### src/rtl/stage_sequencer.sv
// -----------------------------------------------------------------------------
// stage_sequencer
// Multi-cycle stage controller for the non-pipelined core. Each instruction
// walks through IF, IF_WAIT, ID, EX, MEM, MEM_WAIT and WB. The controller
// drives the per-stage write enables and the stage-register clear.
// Features: minimum memory wait cycles, ready-gated waits, a global stall,
// halt/resume, and a retired-instruction counter.
//
// Parameters:
//   IF_WAIT   minimum cycles spent in IF_WAIT (>= 1)
//   MEM_WAIT  minimum cycles spent in MEM_WAIT (>= 1)
//   WCNT_W    wait counter width (2**WCNT_W > max(IF_WAIT, MEM_WAIT))
//   RET_W     retired-instruction counter width
//
// Ports:
//   clk, reset_n     clock, synchronous active-low reset
//   imem_ready       instruction memory data valid
//   dmem_ready       data memory access complete
//   stall            freeze sequencer, all write enables forced low
//   halt_req         sampled in WB, enter HALT instead of IF
//   resume           leave HALT
//   pc_wren .. reg_wren  per-stage write enables / strobes
//   stage_reset_n    active-low clear of stage registers
//   stage            current state encoding
//   halted           high while in HALT
//   retire           one-cycle pulse per completed instruction
//   retired_count    completed instruction count (wraps)
// -----------------------------------------------------------------------------
module stage_sequencer #(
  parameter int IF_WAIT  = 1,
  parameter int MEM_WAIT = 1,
  parameter int WCNT_W   = 4,
  parameter int RET_W    = 32
) (
  input  logic             clk,
  input  logic             reset_n,
  input  logic             imem_ready,
  input  logic             dmem_ready,
  input  logic             stall,
  input  logic             halt_req,
  input  logic             resume,
  output logic             pc_wren,
  output logic             if_id_wren,
  output logic             id_ex_wren,
  output logic             ex_mem_wren,
  output logic             mem_wb_wren,
  output logic             ram_wren,
  output logic             reg_wren,
  output logic             stage_reset_n,
  output logic [3:0]       stage,
  output logic             halted,
  output logic             retire,
  output logic [RET_W-1:0] retired_count
);

  typedef enum logic [3:0] {
    S_INIT     = 4'd0,
    S_IF       = 4'd1,
    S_IF_WAIT  = 4'd2,
    S_ID       = 4'd3,
    S_EX       = 4'd4,
    S_MEM      = 4'd5,
    S_MEM_WAIT = 4'd6,
    S_WB       = 4'd7,
    S_HALT     = 4'd8
  } state_t;

  // Last counter value that still counts as a wait cycle.
  // Reaching it allows the exit once the memory reports ready.
  localparam logic [WCNT_W-1:0] IF_LAST  = WCNT_W'(IF_WAIT - 1);
  localparam logic [WCNT_W-1:0] MEM_LAST = WCNT_W'(MEM_WAIT - 1);

  state_t            state;
  logic [WCNT_W-1:0] wcnt;
  logic [WCNT_W-1:0] wcnt_sat;
  logic              hold;
  logic              if_exit;
  logic              mem_exit;

  // Stall is ignored in INIT so that reset release always reaches IF.
  assign hold     = stall && (state != S_INIT);
  assign if_exit  = (state == S_IF_WAIT)  && (wcnt >= IF_LAST)  && imem_ready;
  assign mem_exit = (state == S_MEM_WAIT) && (wcnt >= MEM_LAST) && dmem_ready;

  // Saturating increment.
  // A long ready wait parks at all-ones instead of wrapping below the minimum.
  assign wcnt_sat = (&wcnt) ? wcnt : wcnt + WCNT_W'(1);

  assign stage = state;

  // State, wait counter and retired counter.
  // wcnt defaults to zero so that every state change clears it.
  // Only a wait state that stays put advances the counter.
  always_ff @(posedge clk) begin
    if (!reset_n) begin
      state         <= S_INIT;
      wcnt          <= '0;
      retired_count <= '0;
    end else if (!hold) begin
      wcnt <= '0;
      if (state == S_WB) begin
        retired_count <= retired_count + RET_W'(1);
      end
      case (state)
        S_INIT:    state <= S_IF;
        S_IF:      state <= S_IF_WAIT;
        S_IF_WAIT: begin
          if (if_exit) begin
            state <= S_ID;
          end else begin
            wcnt <= wcnt_sat;
          end
        end
        S_ID:      state <= S_EX;
        S_EX:      state <= S_MEM;
        S_MEM:     state <= S_MEM_WAIT;
        S_MEM_WAIT: begin
          if (mem_exit) begin
            state <= S_WB;
          end else begin
            wcnt <= wcnt_sat;
          end
        end
        S_WB:      state <= halt_req ? S_HALT : S_IF;
        S_HALT: begin
          if (resume) begin
            state <= S_IF;
          end
        end
        default:   state <= S_INIT;
      endcase
    end
  end

  // Moore decode of the current state.
  // The wait states raise their load enable only in the exit cycle.
  // A stall suppresses every enable and the retire pulse.
  // A stall leaves stage_reset_n and halted untouched.
  always_comb begin
    pc_wren       = 1'b0;
    if_id_wren    = 1'b0;
    id_ex_wren    = 1'b0;
    ex_mem_wren   = 1'b0;
    mem_wb_wren   = 1'b0;
    ram_wren      = 1'b0;
    reg_wren      = 1'b0;
    retire        = 1'b0;
    halted        = 1'b0;
    stage_reset_n = 1'b0;
    case (state)
      S_IF:       stage_reset_n = 1'b1;
      S_IF_WAIT: begin
        stage_reset_n = 1'b1;
        if_id_wren    = if_exit;
      end
      S_ID: begin
        stage_reset_n = 1'b1;
        id_ex_wren    = 1'b1;
      end
      S_EX: begin
        stage_reset_n = 1'b1;
        ex_mem_wren   = 1'b1;
      end
      S_MEM: begin
        stage_reset_n = 1'b1;
        pc_wren       = 1'b1;
        ram_wren      = 1'b1;
      end
      S_MEM_WAIT: begin
        stage_reset_n = 1'b1;
        mem_wb_wren   = mem_exit;
      end
      S_WB: begin
        reg_wren = 1'b1;
        retire   = 1'b1;
      end
      S_HALT:     halted = 1'b1;
      default:    ;
    endcase
    if (hold) begin
      pc_wren     = 1'b0;
      if_id_wren  = 1'b0;
      id_ex_wren  = 1'b0;
      ex_mem_wren = 1'b0;
      mem_wb_wren = 1'b0;
      ram_wren    = 1'b0;
      reg_wren    = 1'b0;
      retire      = 1'b0;
    end
  end

endmodule

### config.mk
export PLATFORM = ihp-sg13g2
export DESIGN_NAME = stage_sequencer
export DESIGN_NICKNAME = d
export VERILOG_FILES = /design/src/rtl/stage_sequencer.sv
export SDC_FILE = /design/constraint.sdc
export NUM_CORES = 1
export LEC_CHECK = 0
export ABC_AREA = 1
export CORE_UTILIZATION = 62
export CTS_BUF_LIST = sg13g2_buf_4 sg13g2_buf_8
export CTS_CLUSTER_DIAMETER = 100
export DETAILED_ROUTE_END_ITERATION = 7
export DONT_BUFFER_PORTS = 1
export GPL_TIMING_DRIVEN = 1
export HOLD_SLACK_MARGIN = 0.15
export PLACE_DENSITY = 0.81
export SYNTH_ARGS = -nofsm -noshare
export SYNTH_HDL_FRONTEND = slang
export SYNTH_SLANG_ARGS = --single-unit
### constraint.sdc
create_clock -name clk -period 2.1 [get_ports clk]
set_input_delay 0.42 -clock clk [delete_from_list [all_inputs] [get_ports clk]]
set_output_delay 0.42 -clock clk [all_outputs]
set_load 0.03 [all_outputs]
==> impl_metrics.py, run 1 <==
metrics = {
    "final_layout": {
        "mostFrequentLayoutCells": "39 x inv_1, 36 x nor2_1, 36 x dfrbpq_1, 36 x tiehi, 29 x nand2_1",
        "drive_gt1_share_pct": 8.897,
        "multi_input_area_sq_um": 1357,
        "n_antenna_cell": 0,
        "final_core_util_pct": 71.72,
        "seq_area_sq_um": 1764,
        "synthToLayoutAreaGrowth_pct": 11.80,
        "fin_cells": 281,
        "final_area_sq_um": 3783,
        "fillers": 255,
        "fin_nets": 286,
        "final_common_cell": "inv_1",
    },
    "worst_setup_path": {
        "end_kind": "output pin",
        "start_kind": "register",
        "cp.required_ns": 1.68,
        "timing.rr.end": "retired_count[31]",
        "reg2reg_from": "stage[0]",
        "path_max_fanout": 5,
        "endpoint": "mem_wb_wren",
        "cp_data_arrival_time_ns": 1.43,
        "startpoint": "stage[2]",
        "path_class": "register to output pin",
        "r2r_setup_slack_ns": 0.35,
        "worstRegToRegCells": 9,
    },
    "floorplanning": {
        "rows": 19,
        "die_h_um": 108.9,
        "core_region_area_sq_um": 5274,
        "start_util_pct": 64.16,
        "die_w_um": 108.9,
        "io_pins": 53,
        "die_area_sq_um": 11850,
        "n_tap_cell": 0,
    },
    "timing": {
        "drv_slew": 0,
        "worst_pin_slew_ns": 0.4409,
        "hold_viol_final": 0,
        "drv_fanout": 0,
        "slew_headroom_pct": 82.42,
        "fmax_mhz": 540.1,
        "period_needed_ns": 1.851,
        "skew_ns": 0.004842,
        "tns_ns": 0,
        "min_period_over_period_pct": 88.16,
        "rsz0062_at_grt": "false",
        "finalSetupViolations": 0,
    },
    "job": {
        "drv_cap": 0,
    },
    "drt": {
        "post_drt_wl_per_cell_um": 19.09,
        "via_per_inst": 5.228,
        "vias": 1469,
        "first_iter_violations": 71,
        "firstDrtPassIters": 4,
        "post-route-drc-count": 0,
        "wl_um": 5365,
        "ant_nets": 0,
    },
    "clocking": {
        "postCtsResizedCells": 0,
        "htree_levels": 3,
        "clk_pin_slew_ns": 0.04,
        "hold_buffers": 0,
        "cts_root_buffer": "buf_4",
        "cts.path.max_buffers": 2,
        "cts_buffers": 9,
        "clock_latency_ns": 0.22,
        "cts.sinks": 36,
        "cts_setup_buffers": 0,
        "cts_tree": "built",
    },
    "synth": {
        "ys.warnings.count": 1,
        "yosys.cell_types.count": 24,
        "ys.flop_type": "dfrbpq_1",
        "synthCells": 234,
        "syn_avg_cell_area_sq_um": 14.46,
        "yosysTopAreaCellShare_pct": 52.12,
        "synth_seq_cells": 36,
        "synth_top_area_cell": "dfrbpq_1",
        "yosysSeqAreaShare_pct": 52.12,
        "synth_area_sq_um": 3384,
        "synth_area_leaders": "dfrbpq_1 52%, nor2_1 7.7%, nor3_1 7.5%",
    },
    "global_route": {
        "antenna_found_initial": 0,
        "grt_use_total_pct": 6.570,
        "first_global_vias": 1424,
        "grt_max_degree": 18,
        "grt-ovfl-total": 0,
        "grt_pass1_wl_um": 8668,
    },
    "pwr": {
        "p_sw_mw": 0.3440,
        "comb_power_share_pct": 12.3,
        "power.leakage_nw": 105.4,
        "ir_worst_vdd_mv": 3.207,
        "p_sw_share_pct": 22.63,
        "internal_power_mw": 1.176,
        "power_frac_seq_pct": 67.1,
        "power_density_nw_per_um2": 401.8,
        "clkPwrFrac_pct": 20.6,
    },
    "place": {
        "dpl.hpwl_um": 4340,
        "dp.cells": 268,
        "gp_congestion": 0.5036,
        "io_buffers": 0,
        "post_dp_cell_area_sq_um": 3631,
    },
    "run_status": {
        "status": "finished clean",
    },
    "worst_hold_path": {
        "hold_class": "input pin to register",
    },
}
[logic make-up (layout without fill, tap and decap cells)]
logic type             count (synthesis)  in the layout  share of synthesized area (%)
flip-flops                            36             36                          52.12
AO/OA/AOI/OAI                         23             23                          6.327
AND/OR/NAND/NOR                      130            130                          33.78
other                                  1             36                         0.2145
buffers and inverters                 44             56                          7.560
[worst min path at each step]
stage / start / to / cells after the start / slack [ns]
CTS: reset_n / retired_count[20] / 2 / 0.29
finish: reset_n / retired_count[28] / 2 / 0.29
global route: reset_n / retired_count[28] / 2 / 0.27
floorplan: retired_count[13] / retired_count[13] / 2 / 0.36
global placement: retired_count[16] / retired_count[16] / 2 / 0.39
detailed placement: retired_count[16] / retired_count[16] / 2 / 0.39
[sequential cells by signal, indices dropped and copies added, names as in the netlist]
register       count
retired_count     32
stage              4
[Yosys cell counts (4+ instances only)]
cell      number
nor3_1        28
nor2b_1        5
dfrbpq_1      36
nand4_1        5
nor2_1        36
nand2_2        4
nand2b_1       4
buf_1          6
a21oi_1       16
inv_1         35
o21ai_1        6
nand3_1        6
nand2_1       29
[layer usage]
layer | GRT usage [%] | wire length, um | part of all wire (%)
Metal2 | 18.11 | 3132 | 58
Metal3 | 9.368 | 2173 | 41
Metal4 | 0 | 59 | 1.1
Metal5 | 0 | 0 | 0
[power groups by stage]
stage                     combinational, mW  clock [mW]  sequential (mW)
after global routing                  0.209       0.351             1.02
after CTS                             0.186       0.325             1.02
after global placement                0.182           0             1.03
after floorplan                       0.155           0             1.02
final                                 0.187       0.314             1.02
after detailed placement              0.185           0             1.03
[cell type report]
type / instances / share of cell area, %
flip-flops and latches: 36 / 46.62
repair buffers: 5 / 0.9592
multi-input cells: 153 / 35.88
tie cells: 36 / 6.906
inverters: 38 / 5.612
clock inverters: 4 / 0.5755
clock buffers: 9 / 3.453
[critical path, stage by stage, from the launching register on]
cell and delay, ns:
dfrbpq_1 0.32, inv_2 0.09, nor2_1 0.14, inv_1 0.12, nor3_1 0.14, inv_1 0.06, nor3_1 0.37
[metrics by stage]
step | total power [mW] | worst slack, ns | hold slack (ns)
5_1_grt | 1.584 | 0.1076 | 0.2694
4_1_cts | 1.531 | 0.2473 | 0.2853
6_report | 1.520 | 0.2486 | 0.2889
3_5_place_dp | 1.217 | 0.3595 | 0.3884
3_3_place_gp | 1.213 | 0.4027 | 0.3900
2_1_floorplan | 1.178 | 0.2936 | 0.3635
(Power assumes the default switching activity.)
==> run 2, diff against run 1 <==
- CORE_MARGIN: unset -> 25
==> impl_metrics.py, run 2 (synthesis gave the netlist of run 1 again) <==
metrics = {
    "global_route": {
        "grt_use_total_pct": 5.415,
        "grt-ovfl-total": 0,
        "antenna_found_initial": 0,
        "grt_use_metal4_pct": 0,
        "top_usage_layer": "Metal2",
        "grt_max_degree": 18,
        "metal2_usage_pct": 13.72,
        "grt_pass1_wl_um": 9180,
        "metal3_usage_pct": 8.532,
        "first_global_vias": 1459,
    },
    "timing": {
        "finalSetupViolations": 0,
        "worst_pin_slew_ns": 0.4452,
        "fmax_mhz": 544.0,
        "tns_ns": 0,
        "rsz0062_at_grt": "false",
        "hold_viol_final": 0,
        "skew_ns": 0.004885,
        "drv_slew": 0,
        "slew_headroom_pct": 82.25,
        "drv_fanout": 0,
        "min_period_over_period_pct": 87.54,
        "period_needed_ns": 1.838,
    },
    "drt": {
        "wl_um": 5888,
        "vias": 1487,
        "first_iter_violations": 53,
        "post_drt_wl_per_cell_um": 20.81,
        "post-route-drc-count": 0,
        "ant_nets": 0,
        "firstDrtPassIters": 4,
        "via_per_inst": 5.254,
    },
    "floorplanning": {
        "rows": 19,
        "start_util_pct": 64.58,
        "n_tap_cell": 0,
        "die_h_um": 123.9,
        "core_region_area_sq_um": 5240,
        "die_area_sq_um": 15350,
        "die_w_um": 123.9,
        "io_pins": 53,
    },
    "place": {
        "gp_congestion": 0.4976,
        "post_dp_cell_area_sq_um": 3645,
        "io_buffers": 0,
        "dpl.hpwl_um": 4788,
    },
    "run_status": {
        "status": "finished clean",
    },
    "final_layout": {
        "regMostFlops": "retired_count",
        "final_area_sq_um": 3798,
        "drive_gt1_share_pct": 8.834,
        "n_antenna_cell": 0,
        "multi_input_area_sq_um": 1357,
        "final_common_cell": "inv_1",
        "fin_nets": 288,
        "fillers": 257,
        "mostFrequentLayoutCells": "39 x inv_1, 36 x nor2_1, 36 x dfrbpq_1, 36 x tiehi, 29 x nand2_1",
        "seq_area_sq_um": 1764,
        "largest_reg_flops": 32,
        "synthToLayoutAreaGrowth_pct": 12.23,
    },
    "worst_setup_path": {
        "end_kind": "output pin",
        "path_cells": "inv_2 -> nor2_1 -> inv_1 -> nor3_1 -> inv_1 -> nor3_1",
        "path_max_fanout": 5,
        "start_kind": "register",
        "cp_data_arrival_time_ns": 1.42,
        "cp.required_ns": 1.68,
        "slowest_stage": "nor3_1",
        "path_class": "register to output pin",
        "critPathMaxStageDelay_ns": 0.37,
    },
    "clocking": {
        "cts.sinks": 36,
        "clock_latency_ns": 0.22,
        "hold_buffers": 0,
        "cts.path.max_buffers": 2,
        "htree_levels": 3,
        "cts_buffers": 9,
        "clk_pin_slew_ns": 0.04,
        "postCtsResizedCells": 0,
        "cts_setup_buffers": 0,
        "cts_root_buffer": "buf_4",
        "cts_tree": "built",
    },
    "pwr": {
        "ir_worst_vdd_mv": 3.383,
        "power_density_nw_per_um2": 401.6,
        "power.leakage_nw": 102.8,
    },
    "worst_hold_path": {
        "hold_class": "input pin to register",
    },
    "job": {
        "drv_cap": 0,
    },
}
run 2: cell types whose count changed in the layout (fill, tap and decap cells not counted):
cell / delta
buf_1: +2
run 2: through the flow:
stage	setup WS [ns]	power, mW	util (%)	instances	hold WS [ns]
floorplan	0.2936	1.178	-	269	0.3635
global placement	0.3935	1.216	69.56	270	0.3951
detailed placement	0.3190	1.219	69.56	270	0.3966
CTS	0.2479	1.535	72.47	283	0.2795
global route	0.1074	1.585	72.47	283	0.2677
finish	0.2617	1.525	72.47	283	0.2824
run 2: area by class of cell:
type	count	area share, %
tie	36	6.880
clock inverter	4	0.5733
clock buffer	9	3.440
multi-input combinational	153	35.74
inverter	38	5.590
timing repair buffer	7	1.338
sequential	36	46.44
run 2: worst paths after layout:
path | endpoint | slack [ns] | from | cells past startpoint
min | stage[3] | 0.28 | reset_n | 2
max | mem_wb_wren | 0.26 | stage[2] | 6
min reg2reg | retired_count[16] | 0.40 | retired_count[16] | 2
max reg2reg | retired_count[31] | 0.35 | stage[0] | 9
run 2: critical path, delay by kind of cell (launching register included):
family / cells / cell delay (ns)
simple gates: 3 / 0.63
buf+inv: 3 / 0.26
flops: 1 / 0.31
run 2: layer usage:
metal / vias to the layer above / routed length (um)
Metal1: 841 / -
Metal2: 627 / 3252
Metal3: 19 / 2552
Metal4: 0 / 82
Metal5: - / 0
run 2: report_power, final:
part | internal (mW) | switching, mW
Clock | 0.162 | 0.152
Combinational | 0.0490 | 0.140
Sequential | 0.966 | 0.0555
Total | 1.18 | 0.348
==> run 3, diff against run 2 <==
- ABC_AREA: 1 -> unset
- CORE_ASPECT_RATIO: unset -> 0.6
- CORE_UTILIZATION: 62 -> 36
- PLACE_DENSITY: 0.81 -> unset
==> impl_metrics.py, run 3 <==
metrics = {
    "floorplanning": {
        "die_h_um": 132.1,
        "die_area_sq_um": 24670,
        "io_pins": 53,
        "start_util_pct": 37.34,
        "n_tap_cell": 0,
        "rows": 21,
        "core_region_area_sq_um": 10820,
        "die_w_um": 186.8,
    },
    "final_layout": {
        "fin_nets": 315,
        "drive_gt1_share_pct": 6.774,
        "n_antenna_cell": 0,
        "final_core_util_pct": 41.11,
        "mostFrequentLayoutCells": "36 x nor2_1, 36 x dfrbpq_1, 36 x tiehi",
        "synthToLayoutAreaGrowth_pct": 10.10,
        "regMostFlops": "retired_count",
        "fin_cells": 310,
        "largest_reg_flops": 32,
        "final_area_sq_um": 4449,
    },
    "timing": {
        "hold_viol_final": 0,
        "slew_headroom_pct": 85.41,
        "finalSetupViolations": 0,
        "skew_ns": 0.003550,
        "drv_slew": 0,
        "tns_ns": 0,
        "rsz0062_at_grt": "false",
        "period_needed_ns": 1.635,
        "fmax_mhz": 611.6,
        "drv_fanout": 0,
        "min_period_over_period_pct": 77.86,
        "postLayoutSetupSlackWorst_ns": 0.4650,
        "worst_pin_slew_ns": 0.3660,
    },
    "synth": {
        "yosysSeqAreaShare_pct": 43.65,
        "synth_top_area_cell": "dfrbpq_1",
        "synthCells": 251,
        "synth_area_leaders": "dfrbpq_1 44%, mux2_1 9.9%, nor2_1 6.5%",
        "synth_top_cells_by_count": "36 x dfrbpq_1, 36 x nor2_1, 24 x and2_1",
        "yosysTopAreaCellShare_pct": 43.65,
        "ys.flop_type": "dfrbpq_1",
        "ys.warnings.count": 1,
        "synth_area_sq_um": 4041,
        "yosys.cell_types.count": 32,
        "synth_seq_cells": 36,
        "syn_avg_cell_area_sq_um": 16.10,
    },
    "place": {
        "post_dp_cell_area_sq_um": 4297,
        "dpl.hpwl_um": 6688,
        "gp_congestion": 0.4744,
        "post-place-ws_ns": 0.4699,
        "io_buffers": 0,
        "dp.cells": 297,
    },
    "run_status": {
        "status": "finished clean",
    },
    "worst_hold_path": {
        "hold_class": "input pin to register",
    },
    "worst_setup_path": {
        "cp.required_ns": 1.68,
        "path_class": "register to output pin",
        "endpoint": "reg_wren",
        "end_kind": "output pin",
        "start_kind": "register",
        "r2r_setup_slack_ns": 0.46,
        "path_max_fanout": 6,
        "cp_data_arrival_time_ns": 1.22,
        "reg2reg_from": "retired_count[4]",
        "timing.rr.end": "retired_count[21]",
        "worstRegToRegCells": 6,
        "startpoint": "stage[0]",
    },
    "drt": {
        "vias": 1850,
        "first_iter_violations": 81,
        "firstDrtPassIters": 4,
        "post_drt_wl_per_cell_um": 27.06,
        "via_per_inst": 5.968,
        "post-route-drc-count": 0,
        "ant_nets": 0,
        "wl_um": 8389,
    },
    "clocking": {
        "cts.sinks": 36,
        "clk_pin_slew_ns": 0.04,
        "postCtsResizedCells": 0,
        "cts_tree": "built",
        "hold_buffers": 0,
        "cts_root_buffer": "buf_4",
        "cts.path.max_buffers": 2,
        "cts_buffers": 9,
        "cts_setup_buffers": 0,
        "htree_levels": 3,
        "clock_latency_ns": 0.23,
    },
    "global_route": {
        "metal2_usage_pct": 10.20,
        "top_usage_layer": "Metal2",
        "grt_pass1_wl_um": 12920,
        "first_global_vias": 1929,
        "grt_use_metal4_pct": 0,
        "metal3_usage_pct": 8.896,
        "antenna_found_initial": 0,
        "grt_use_total_pct": 4.752,
        "grt-ovfl-total": 0,
        "grt_max_degree": 22,
    },
    "job": {
        "drv_cap": 0,
    },
    "pwr": {
        "power_density_nw_per_um2": 304.9,
        "ir_worst_vdd_mv": 1.628,
        "power.leakage_nw": 405.4,
    },
}
-- run 3: changes by cell type after synthesis, moves of 5 or more --
cell,previous run,this run
and2_1,1,24
buf_4,0,5
a21oi_1,16,9
nor2b_1,5,0
buf_1,6,11
nand3_1,6,11
nor3_2,2,9
nor3_1,28,10
nand4_1,5,11
nor4_1,2,8
inv_1,35,12
xor2_1,0,5
mux2_1,0,22
nand2_1,29,9
-- run 3: layout make-up --
class                           instances  area, sq um
Fill cell                             704         6372
Clock buffer                            9        130.6
Timing Repair Buffer                   31        225.0
Multi-Input combinational cell        182         1981
Inverter                               12        65.32
Clock inverter                          4        21.77
Sequential cell                        36         1764
Tie cell                               36        261.3
-- run 3: kinds of logic after synthesis --
logic type                share of synthesized area, %
AOI/OAI and AO/OA                                4.401
and+or+nand+nor                                  32.24
other                                           0.1796
buffers and inverters                            7.140
muxes                                            9.879
DFF                                              43.65
xor gates and xnor gates                         2.515
-- run 3: per-layer routing --
metal | up-vias | routed length [um] | share of wire [%]
Metal5 | - | 1 | 0.012
Metal4 | 2 | 137 | 1.6
Metal3 | 37 | 4240 | 51
Metal2 | 834 | 4009 | 48
Metal1 | 977 | - | -
-- run 3: worst min-delay path by stage --
stage,startpoint,endpoint,cells past startpoint
3_3_place_gp,retired_count[22],retired_count[22],2
4_1_cts,reset_n,stage[2],1
5_1_grt,reset_n,stage[2],1
3_5_place_dp,stage[1],stage[1],2
6_report,reset_n,stage[2],1
2_1_floorplan,retired_count[5],retired_count[5],2
-- run 3: stage by stage --
step / total power [mW] / hold WS, ns
global route: 1.412 / 0.2767
floorplan: 1.021 / 0.4038
finish: 1.357 / 0.2826
CTS: 1.370 / 0.2793
detailed placement: 1.041 / 0.3666
global placement: 1.040 / 0.3681
-- run 3: critical path, cell delays in order (launching register included) --
cell	delay (ns)
dfrbpq_1	0.30
nand3_1	0.15
buf_1	0.18
nor2_1	0.08
buf_1	0.27
-- run 3: power breakdown --
group / internal, mW / switching, mW / total (mW)
sequential: 0.935 / 0.0104 / 0.946
combinational: 0.0233 / 0.0601 / 0.0834
clock: 0.163 / 0.164 / 0.327
total: 1.12 / 0.235 / 1.36
